File: src/rtl/fifo_tx_arbiter.sv
// Round-robin scheduler that pops bytes from NumCh transmit FIFOs and feeds
// them one at a time to a single UART transmitter over a valid/ready handshake.
module fifo_tx_arbiter #(
  parameter int unsigned NumCh     = 4,
  parameter int unsigned DataWidth = 8,
  parameter int unsigned BurstMax  = 4
) (
  input  logic                       i_clk,
  input  logic                       i_rst,
  input  logic [NumCh-1:0]           i_empty,
  input  logic [NumCh-1:0]           i_ch_en,
  input  logic [NumCh*DataWidth-1:0] i_rd_data,
  output logic [NumCh-1:0]           o_rd_en,
  output logic [DataWidth-1:0]       o_tx_data,
  output logic                       o_tx_valid,
  output logic [$clog2(NumCh)-1:0]   o_tx_ch,
  input  logic                       i_tx_ready,
  output logic                       o_busy
);

  localparam int unsigned ChWidth  = $clog2(NumCh);
  localparam int unsigned CntWidth = $clog2(BurstMax + 1);

  localparam logic [1:0] IDLE = 2'd0;
  localparam logic [1:0] LOAD = 2'd1;
  localparam logic [1:0] SEND = 2'd2;

  logic [1:0]           r_state,      w_state_nxt;
  logic [ChWidth-1:0]   r_grant,      w_grant_nxt;
  logic [ChWidth-1:0]   r_last_grant, w_last_nxt;
  logic [CntWidth-1:0]  r_burst_cnt,  w_burst_nxt;
  logic [NumCh-1:0]     r_rd_en,      w_rd_en_nxt;
  logic [DataWidth-1:0] r_tx_data,    w_tx_data_nxt;
  logic                 r_tx_valid,   w_tx_valid_nxt;
  logic [ChWidth-1:0]   r_tx_ch,      w_tx_ch_nxt;
  logic                 r_busy,       w_busy_nxt;

  logic [NumCh-1:0]     w_elig;
  logic                 w_found;
  logic [ChWidth-1:0]   w_sel;
  logic [ChWidth-1:0]   w_cand;
  int unsigned          w_idx;
  logic [DataWidth-1:0] w_rd_sel;
  logic                 w_more;

  assign w_elig = ~i_empty & i_ch_en;

  // First eligible channel searching upward from the one after the last grant.
  always_comb begin
    w_found = 1'b0;
    w_sel   = '0;
    w_idx   = 0;
    w_cand  = '0;
    for (int unsigned k = 1; k <= NumCh; k++) begin
      w_idx  = (32'(r_last_grant) + k) % NumCh;
      w_cand = ChWidth'(w_idx);
      if (!w_found && w_elig[w_cand]) begin
        w_found = 1'b1;
        w_sel   = w_cand;
      end
    end
  end

  always_comb begin
    w_rd_sel = '0;
    for (int unsigned n = 0; n < NumCh; n++) begin
      if (r_grant == ChWidth'(n)) begin
        w_rd_sel = i_rd_data[n*DataWidth +: DataWidth];
      end
    end
  end

  // Keep the grant only while the burst budget remains and the channel stays eligible.
  assign w_more = (r_burst_cnt < CntWidth'(BurstMax)) && w_elig[r_grant];

  always_comb begin
    w_state_nxt    = r_state;
    w_grant_nxt    = r_grant;
    w_last_nxt     = r_last_grant;
    w_burst_nxt    = r_burst_cnt;
    w_rd_en_nxt    = '0;
    w_tx_data_nxt  = r_tx_data;
    w_tx_valid_nxt = r_tx_valid;
    w_tx_ch_nxt    = r_tx_ch;
    case (r_state)
      IDLE: begin
        if (w_found) begin
          w_grant_nxt = w_sel;
          w_burst_nxt = '0;
          w_rd_en_nxt = NumCh'(1) << w_sel;
          w_state_nxt = LOAD;
        end
      end
      LOAD: begin
        w_tx_data_nxt  = w_rd_sel;
        w_tx_ch_nxt    = r_grant;
        w_tx_valid_nxt = 1'b1;
        w_burst_nxt    = r_burst_cnt + CntWidth'(1);
        w_state_nxt    = SEND;
      end
      SEND: begin
        if (i_tx_ready) begin
          w_tx_valid_nxt = 1'b0;
          if (w_more) begin
            w_rd_en_nxt = NumCh'(1) << r_grant;
            w_state_nxt = LOAD;
          end else begin
            w_last_nxt  = r_grant;
            w_state_nxt = IDLE;
          end
        end
      end
      default: begin
        w_tx_valid_nxt = 1'b0;
        w_state_nxt    = IDLE;
      end
    endcase
    w_busy_nxt = (w_state_nxt != IDLE);
  end

  always_ff @(posedge i_clk) begin
    if (i_rst) begin
      r_state      <= IDLE;
      r_grant      <= '0;
      r_last_grant <= ChWidth'(NumCh - 1);
      r_burst_cnt  <= '0;
      r_rd_en      <= '0;
      r_tx_data    <= '0;
      r_tx_valid   <= 1'b0;
      r_tx_ch      <= '0;
      r_busy       <= 1'b0;
    end else begin
      r_state      <= w_state_nxt;
      r_grant      <= w_grant_nxt;
      r_last_grant <= w_last_nxt;
      r_burst_cnt  <= w_burst_nxt;
      r_rd_en      <= w_rd_en_nxt;
      r_tx_data    <= w_tx_data_nxt;
      r_tx_valid   <= w_tx_valid_nxt;
      r_tx_ch      <= w_tx_ch_nxt;
      r_busy       <= w_busy_nxt;
    end
  end

  assign o_rd_en    = r_rd_en;
  assign o_tx_data  = r_tx_data;
  assign o_tx_valid = r_tx_valid;
  assign o_tx_ch    = r_tx_ch;
  assign o_busy     = r_busy;

endmodule

File: config.mk
export PLATFORM = ihp-sg13g2
export DESIGN_NAME = fifo_tx_arbiter
export DESIGN_NICKNAME = d
export VERILOG_FILES = /design/src/rtl/fifo_tx_arbiter.sv
export SDC_FILE = /design/constraint.sdc
export NUM_CORES = 1
export LEC_CHECK = 0
export ABC_CLOCK_PERIOD_IN_PS = 1200
export BUFFER_PORTS_ARGS = -buffer_cell sg13g2_buf_2
export CAP_MARGIN = 25
export CORE_UTILIZATION = 51
export DETAILED_ROUTE_END_ITERATION = 10
export GPL_ROUTABILITY_DRIVEN = 0
export PLACE_DENSITY_LB_ADDON = 0.15
export SKIP_LAST_GASP = 1
export SLEW_MARGIN = 40
export SYNTH_ARGS = -nofsm -noshare
export SYNTH_HDL_FRONTEND = slang
export SYNTH_SLANG_ARGS = --single-unit
File: constraint.sdc
create_clock -name i_clk -period 1.2 [get_ports i_clk]
set_input_delay 0.06 -clock i_clk [delete_from_list [all_inputs] [get_ports i_clk]]
set_output_delay 0.06 -clock i_clk [all_outputs]
set_load 0.02 [all_outputs]
* Yosys cells after proc, flatten, opt, wreduce, memory -nomap -nowiden *
Cells that the tools add are included.

word-level totals
  bits in read-only memories = 0
  bits of input ports = 43
  flip-flop bits (word level) = 25
  word-level logic and storage cells = 82
  memories = 0
  latch bits = 0
  RAM bits = 0
  output and inout port bits = 16

cells by class
  add/subtract/negate cells = 5
  mux-type cells = 34
  eq/ne operators = 7
  bitwise operators = 4
  $mul = 0
  shift-type cells = 2
  reduce and logical (&&, ||, !) cells = 15
  divide/modulo/power cells = 0
  magnitude comparators = 6

operators by type and width
  kind                                                  number
  2-to-1 mux 8 bit                                      4
  < comparator 2 x 3 -> 1 bit (second input constant)   5
  2-to-1 mux 2 bit                                      6
  2-to-1 mux 4 bit                                      3
  2-to-1 mux 1 bit                                      11
  binary-select mux 1 bit (select 2 bit)                5
  one-hot mux 4 bit (2 select lines)                    1
  << shifter 1 x 2 -> 4 bit (first input constant)      2
  equality test 2 bit (second input constant)           3
  one-hot mux 2 bit (3 select lines)                    1
  one-hot mux 3 bit (2 select lines)                    1
  AND reduction 2 bit                                   3
  adder 2 x 1 -> 2 bit (second input constant)          2
  adder 2 bit (second input constant)                   2
  bitwise AND 4 bit                                     1
  equality test 2 x 1 -> 1 bit (second input constant)  2
  logical AND 1 bit                                     4
  zero test 2 bit                                       2
  inequality test 2 bit (second input constant)         2
  NOT 4 bit                                             1
  nonzero test 2 bit                                    2
  adder 3 x 1 -> 3 bit (second input constant)          1
  zero test 1 bit                                       3
  < comparator 3 bit (second input constant)            1
  other kinds (4)                                       5

* Logic depth before layout (Yosys ltp) *
Gate-level depths: netlist (run 1).

  word-level depth = 17
  depth in mapped cells = 6
  gate-level depth less buffers = 5

* Worst setup path before layout (run 1) *
No wires, ideal clock.

  kind = register to register
  start point = reg r_state[1]
  end point = reg r_rd_en[3], in the netlist o_rd_en[3]
  data required time = 1072 ps
  path buffers = 0
  arrival = 783 ps
  cell stages (with the launch flop) = 6
  setup time = 128 ps
  setup slack = 289 ps
  period minus slack after synthesis = 911 ps
  cells stage by stage = dfrbpq_1 nor2b_1 nand2_1 nor2_1 nand4_1 o21ai_1

on the way
  cells in the longest elaborated chain, start to end = 2
  elaborated cells on any way between the ends = 3
  those cells by class = 1 x eq/ne; 1 x mux; 1 x reduce/logical

ends and longest elaborated chain
  element                                                 line  text
  from (decl)                                             28    logic [1:0] r_state, w_state_nxt;
  from (signal assigned)                                  133   r_state <= w_state_nxt;
  equality test 2 bit or zero test 2 bit (tied branches)  85    case (r_state)
  one-hot mux 4 bit (2 select lines) (*)                  85
  to (signal assigned)                                    137   r_rd_en <= w_rd_en_nxt;
  to (decl)                                               32    logic [NumCh-1:0] r_rd_en, w_rd_en_nxt;

Every way passes the cells marked *; elsewhere a longest branch is shown, timed or not.
A chain may end at the register's enable or synchronous reset.

* Worst setup path after layout (run 1) *
  start point = reg r_state[1]
  end point = reg r_rd_en[0], in the netlist o_rd_en[0]

Same word-level chain as after synthesis.

==> flow_summary.yaml, run 1 <==
cells_and_area:
  fin_nets: 296
  fin_util_pct: 71.3
  layout.cells.non_filler: 254
  n_antenna_cell: 0
  seq_area_sq_um: 1220
  multiInputGateArea_sq_um: 1360
  fillCellCount: 238
  syn2layout_area_growth_pct: 29.7
  layout-drive-gt1-share_pct: 26.8
yosys:
  synth.avg_cell_area_sq_um: 16.6
  synth-warning-count: 1
  netlist_area_sq_um: 2690
  synth_seq_area_share_pct: 45.5
  synth_flop_cell: "dfrbpq_1"
  ys_types: 27
  yosys-top-cells-area: "dfrbpq_1, mux4_1, nand2_1"
  synth_cells: 162
  synth_top_area_share_pct: 45.5
  ys_ff_latch: 25
  yosysTopAreaCell: "dfrbpq_1"
pwr:
  power.density_nw_per_um2: 560
  ir_worst_vdd_mv: 3.78
  power_leakage_nw: 106
clocking:
  cts_made_buffers: 5
  clock-sinks: 25
  clk_pin_slew_ns: 0.05
  root_buffer: "buf_4"
  clock_path_buffers: 2
  h-tree-depth: 2
  cts_tree: "built"
  clk_latency_ns: 0.20
  cts_setup_buffers: 0
timing:
  rsz0062_at_grt: "no"
  finalCritPeriodShare_pct: 89.8
  min_period_ns: 1.08
  fmax_mhz: 928
  setup_viol: 0
  finalWorstSetupSlack_ns: 0.122
  clock_skew_ns: 0.00826
  worst_pin_slew_ns: 0.308
  finalHoldViolCount: 0
  tns_ns: 0
  timing.slew.headroom_pct: 87.7
  drv_fanout: 0
  slew_violations: 0
grt:
  antenna_found_initial: 0
  grt_remaining_overflow: 0
  first_global_vias: 1509
  grt_pass1_wl_mm: 9.53
  grt_use_total_pct: 7.70
  grt_max_degree: 9
worst_setup_path:
  setup.worst_path.end_class: "register"
  critPathKind: "reg -> reg"
  cp_data_arrival_time_ns: 1.15
  startpoint_type: "register"
  cp_max_fo: 7
  cp.required_ns: 1.27
floorplan:
  chipHeight_um: 108
  num_rows: 18
  die-width_um: 108
  coreArea_sq_um: 4900
  ioPinCount: 59
  initial_core_util_pct: 54.9
  dieArea_sq_um: 11600
  nWellTaps: 0
outcome:
  status: "completed"
drt:
  dr.first_iter.drc_count: 109
  ant_nets: 0
  wl_per_cell_um: 23.9
  vias_per_cell: 5.80
  route.detailed.drc: 0
  vias: 1472
  totalWireLength_mm: 6.07
  firstDrtPassIters: 4
flow_run:
  max_cap_violations: 0
placed_design:
  dp_hpwl_mm: 5.20
  io_buffers: 58
  dp_slack_ns: 0.102
  post-place-cells: 246
min_path:
  hold_path_class: "in -> reg"
-- synthesized netlist by cell type (all sizes together), types with 2 or more instances --
cell type	instances
a221oi	2
a21oi	20
a21o	2
nand2b	9
mux2	4
mux4	8
dfrbpq	25
nor3	5
nand2	27
nand4	6
nand3	4
o21ai	9
inv	7
nor2	9
a22oi	3
buf	8
nor2b	8
-- flip-flops by register name, indices dropped and copies added, names as in the netlist --
name and flops:
r_grant 2, r_last_grant 2, o_tx_data 8, r_burst_cnt 3, o_tx_valid 1, o_busy 1
o_rd_en 4, r_state 2, o_tx_ch 2
-- cell usage in the layout, fill, tap and decap left out, types with 9 or more instances in the layout --
cell type and n:
nand2b_1 9, buf_1 9, inv_1 10, a21oi_1 20
tiehi 25, buf_2 59, o21ai_1 9, nand2_1 27
dfrbpq_1 25
-- final cells by class --
class / count / area share [%]
clock inverter: 3 / 0.468
timing repair buffer: 68 / 17.2
clock buffer: 5 / 2.08
tie: 25 / 5.20
multi-input combinational: 121 / 38.9
sequential: 25 / 35.1
inverter: 7 / 1.09
-- power breakdown --
part / switching (mW) / internal [mW] / total (mW)
registers: 0.0281 / 1.19 / 1.22
logic: 0.190 / 0.195 / 0.385
clock network: 0.185 / 0.162 / 0.347
-- repair_timing --
| action | CTS | global route |
|---|---|---|
| hold buffers | 0 | 0 |
| endpoints found under the setup margin | 0 | 6 |
| gates resized for setup | 0 | 1 |
-- per-layer routing --
metal,wire (um),GRT usage (%),up-vias
Metal1,-,-,761
Metal2,3510,22.4,637
Metal3,2200,9.85,74
Metal4,352,0.169,0
Metal5,0,0,-
-- through the flow --
step	instance area, sq um	hold slack (ns)	power (mW)
after floorplan	2860	0.200	1.49
after global placement	3400	0.286	1.61
after detailed placement	3400	0.295	1.62
after CTS	3490	0.0862	1.96
after global routing	3490	0.0929	2.04
final	3490	0.0950	1.95
-- kinds of logic (layout without fill, tap and decap cells) --
kind of cell              Yosys count  count (layout)  synth area share [%]
xor gates and xnor gates            1               1                 0.539
buffers and inverters              15              83                  3.91
other                               1              25                 0.270
and+or+nand+nor                    72              72                  22.6
muxes                              12              12                  14.2
DFF                                25              25                  45.5
AOI/OAI and AO/OA                  36              36                  13.0
-- final timing paths --
path         depth (start not counted)  slack (ns)                           end                 startpoint
max                                  5        0.12         o_rd_en[0]$_SDFF_PP0_      r_state[1]$_SDFF_PP0_
min                                  3         0.1  r_last_grant[1]$_SDFFE_PP1P_                      i_rst
max reg2reg                          5        0.12         o_rd_en[0]$_SDFF_PP0_      r_state[1]$_SDFF_PP0_
min reg2reg                          2        0.30     o_tx_data[4]$_SDFFE_PP0P_  o_tx_data[4]$_SDFFE_PP0P_
-- worst max-delay path: stages, from the launching register on --
cell and delay, ns:
dfrbpq_1 0.25, nor2b_1 0.17, nand2_1 0.18, nor2_2 0.14, nand4_1 0.15, nand2b_1 0.06
Power figures use the tool's default switching activity.
==> run 2, diff against run 1 <==
Settings changed: RECOVER_POWER from default to 100.
==> run 2 against run 1 <==
- clock-buffer cell count unchanged
- final cell count did not move
- routed wire length grew 0.23%
- combinational power is 2% lower
- global-route usage unchanged
- largest cell class unchanged
- largest power group unchanged
==> flow_summary.yaml, run 2 (synthesis gave the netlist of run 1 again) <==
floorplan:
  initial_core_util_pct: 54.9
  nWellTaps: 0
  ioPinCount: 59
  num_rows: 18
  dieArea_sq_um: 11600
  coreArea_sq_um: 4900
  chipHeight_um: 108
  die-width_um: 108
clocking:
  root_buffer: "buf_4"
  ctsHoldBuffers: 0
  clk_latency_ns: 0.20
  clock-sinks: 25
  clk_pin_slew_ns: 0.05
  h-tree-depth: 2
  cts_setup_buffers: 0
  cts_tree: "built"
  clock_path_buffers: 2
  cts_made_buffers: 5
grt:
  first_global_vias: 1509
  antenna_found_initial: 0
  grt_remaining_overflow: 0
  grt_use_total_pct: 7.70
  grt_max_degree: 9
  grt_pass1_wl_mm: 9.53
worst_setup_path:
  critPathSlowestCell: "dfrbpq_1"
  setup.worst_path.end_class: "register"
  cp.required_ns: 1.27
  crit_chain: "nor2b_1 -> nand2_1 -> nor2_2 -> nand4_1 -> nand2b_1"
  startpoint_type: "register"
  critPathKind: "reg -> reg"
  crit_path_max_incr_delay_ns: 0.25
  cp_data_arrival_time_ns: 1.15
  cp_max_fo: 7
placed_design:
  io_buffers: 58
  dp_hpwl_mm: 5.20
  placed_cell_area_sq_um: 3400
pwr:
  p_int_mw: 1.54
  power_leakage_nw: 105
  power_switching_share_pct: 20.8
  combinationalPowerShare_pct: 19.4
  power_frac_seq_pct: 62.7
  totalPowerFinal_mw: 1.95
  switchingPower_uw: 406
  ir_worst_vdd_mv: 3.77
  power.density_nw_per_um2: 563
  clkPwrFrac_pct: 17.9
cells_and_area:
  fin_nets: 296
  n_antenna_cell: 0
  syn2layout_area_growth_pct: 28.7
  final_common_cell: "buf_2"
  layout-drive-gt1-share_pct: 20.5
  largest_reg_flops: 8
  final_area_sq_um: 3460
  final_cell_mix: "buf_2, nand2_1, dfrbpq_1, tiehi, buf_1"
outcome:
  status: "completed"
drt:
  wl_per_cell_um: 23.9
  firstDrtPassIters: 5
  totalWireLength_mm: 6.08
  route.detailed.drc: 0
  dr.first_iter.drc_count: 100
  vias_per_cell: 5.81
  ant_nets: 0
  vias: 1477
timing:
  clock_skew_ns: 0.00913
  timing.slew.headroom_pct: 87.7
  worst_pin_slew_ns: 0.307
  rsz0062_at_grt: "no"
  finalCritPeriodShare_pct: 89.7
  min_period_ns: 1.08
  fmax_mhz: 929
  setup_viol: 0
  drv_fanout: 0
  tns_ns: 0
  slew_violations: 0
  finalHoldViolCount: 0
min_path:
  hold_path_class: "in -> reg"
flow_run:
  max_cap_violations: 0
## run 2: what timing repair did
item / in CTS / in global routing
setup endpoints to repair: 0 / 6
resized for setup: 0 / 1
hold endpoints to repair: 0 / 0
## run 2: critical path, delay by kind of cell, from the launching register on
kind,cells,cell delay (ns)
and+or+nand+nor,5,0.70
DFF,1,0.25
## run 2: path summary, 6_finish.rpt
| kind | from | to | slack [ns] | cells after the start |
|---|---|---|---|---|
| max | r_state[1]$_SDFF_PP0_ | o_rd_en[0]$_SDFF_PP0_ | 0.12 | 5 |
| min | i_rst | r_last_grant[1]$_SDFFE_PP1P_ | 0.09 | 3 |
| max reg2reg | r_state[1]$_SDFF_PP0_ | o_rd_en[0]$_SDFF_PP0_ | 0.12 | 5 |
| min reg2reg | o_tx_data[4]$_SDFFE_PP0P_ | o_tx_data[4]$_SDFFE_PP0P_ | 0.30 | 2 |
## run 2: power by group through the flow
stage          registers (mW)  clock network [mW]  logic [mW]
2_1_floorplan            1.25                   0       0.241
3_3_place_gp             1.23                   0       0.372
3_5_place_dp             1.24                   0       0.383
4_1_cts                  1.22               0.359       0.384
5_1_grt                  1.22               0.391       0.416
6_report                 1.22               0.349       0.378
## run 2: cell type report
class / count / area [sq um]
tie: 25 / 181
timing repair buffer: 68 / 572
clock inverter: 3 / 16.3
inverter: 7 / 38.1
fill: 248 / 1440
clock buffer: 5 / 72.6
sequential: 25 / 1220
multi-input combinational: 121 / 1360
## run 2: metrics by stage
step | hold slack (ns) | setup slack, ns | util (%) | cells
after global placement | 0.286 | 0.180 | 69.4 | 246
after CTS | 0.0862 | 0.0767 | 71.2 | 254
after detailed placement | 0.295 | 0.102 | 69.4 | 246
after global routing | 0.0929 | 0.0476 | 70.7 | 254
after floorplan | 0.200 | 0.289 | - | 186
final | 0.0938 | 0.123 | 70.7 | 254
## run 2: layer usage
metal | wire [um] | vias up | GRT usage [%] | share of wire [%]
Metal5 | 34 | - | 0 | 0.56
Metal4 | 344 | 5 | 0.169 | 5.7
Metal3 | 2170 | 64 | 9.85 | 36
Metal2 | 3530 | 648 | 22.4 | 58
Metal1 | - | 760 | - | -
==> run 3, diff against run 2 <==
Settings changed: PLACE_DENSITY from default to 0.81, PLACE_DENSITY_LB_ADDON 0.15 to default.
==> run 3 against run 2 <==
- global-route usage is 0.90 points lower
- die area is the same
- highest routed layer is now Metal4
- sequential cell count stayed put
- critical endpoint is now o_rd_en[2]$_SDFF_PP0_
==> flow_summary.yaml, run 3 (synthesis gave the netlist of run 1 again) <==
timing:
  clock_skew_ns: 0.00596
  fmax_mhz: 904
  rsz0062_at_grt: "no"
  min_period_ns: 1.11
  timing.slew.headroom_pct: 91.5
  worst_pin_slew_ns: 0.214
  holdWs_ns: 0.113
  slew_violations: 0
  setup_viol: 0
  finalCritPeriodShare_pct: 92.1
  finalWorstSetupSlack_ns: 0.0944
  drv_fanout: 0
  finalHoldViolCount: 0
  tns_ns: 0
drt:
  vias_per_cell: 5.36
  metal2Wirelength_mm: 3.41
  totalWireLength_mm: 5.56
  firstDrtPassIters: 4
  vias: 1366
  route.metal4.wl_um: 53
  dr_wl_metal3_mm: 2.10
  wl_per_cell_um: 21.8
  dr.first_iter.drc_count: 52
  route.detailed.drc: 0
  ant_nets: 0
grt:
  grt_use_total_pct: 6.80
  grt_max_degree: 9
  grt_pass1_wl_mm: 8.65
  first_global_vias: 1430
  antenna_found_initial: 0
  grt_remaining_overflow: 0
floorplan:
  num_rows: 18
  coreArea_sq_um: 4900
  ioPinCount: 59
  dieArea_sq_um: 11600
  die-width_um: 108
  nWellTaps: 0
  chipHeight_um: 108
  initial_core_util_pct: 54.9
flow_run:
  max_cap_violations: 0
worst_setup_path:
  cp.required_ns: 1.27
  critPathKind: "reg -> reg"
  rr_worst_depth: 5
  setup.worst_path.end_class: "register"
  cp_data_arrival_time_ns: 1.17
  cp_max_fo: 7
  startpoint_type: "register"
clocking:
  cts_tree: "built"
  root_buffer: "buf_4"
  cts_made_buffers: 5
  cts_resized: 0
  clk_pin_slew_ns: 0.05
  clock_path_buffers: 2
  h-tree-depth: 2
  clock-sinks: 25
  clk_latency_ns: 0.19
  ctsHoldBuffers: 0
  cts_setup_buffers: 0
pwr:
  power.density_nw_per_um2: 558
  power_leakage_nw: 105
  ir_worst_vdd_mv: 3.38
cells_and_area:
  largest_reg_flops: 8
  layout.cells.non_filler: 255
  layout-drive-gt1-share_pct: 19.6
  fin_nets: 297
  syn2layout_area_growth_pct: 28.7
  final_area_sq_um: 3460
  n_antenna_cell: 0
  final_cell_mix: "buf_2, nand2_1, buf_1"
  final_common_cell: "buf_2"
placed_design:
  placed_cell_area_sq_um: 3410
  io_buffers: 58
  dp_slack_ns: 0.143
  dp_hpwl_mm: 4.69
  post-place-cells: 247
min_path:
  hold_path_class: "in -> reg"
  holdPathStages: 3
outcome:
  status: "completed"
-- run 3: cell type report --
type                       count  area (sq um)
tie                           25           181
fill                         256          1440
multi-input combinational    121          1350
inverter                       7          38.1
timing repair buffer          69           579
sequential                    25          1220
clock buffer                   5          72.6
clock inverter                 3          16.3
-- run 3: final timing paths --
check	endpoint	slack [ns]	startpoint
worst max register to register	o_rd_en[2]$_SDFF_PP0_	0.09	r_state[1]$_SDFF_PP0_
worst min register to register	o_tx_data[1]$_SDFFE_PP0P_	0.30	o_tx_data[1]$_SDFFE_PP0P_
worst min-delay path	r_state[1]$_SDFF_PP0_	0.11	i_tx_ready
worst max-delay path	o_rd_en[2]$_SDFF_PP0_	0.09	r_state[1]$_SDFF_PP0_
-- run 3: layer usage --
metal,global-route usage (%),share of wire [%]
Metal2,18.9,61
Metal4,0,0.95
Metal5,0,0
Metal3,9.47,38
-- run 3: per-stage QoR --
stage | power (mW) | util [%]
floorplan | 1.49 | -
detailed placement | 1.62 | 69.5
global placement | 1.61 | 69.5
CTS | 1.95 | 71.3
global route | 2.01 | 70.7
finish | 1.93 | 70.7
-- run 3: report_power, final --
group          switching [mW]  internal (mW)
clock                   0.177          0.162
sequential             0.0305           1.19
combinational           0.182          0.187
-- run 3: critical path, stage by stage (launching register included) --
cell,delay (ns)
dfrbpq_1,0.25
nor2b_1,0.15
nand2_1,0.14
nor2_1,0.21
nand4_1,0.17
nand2_1,0.06
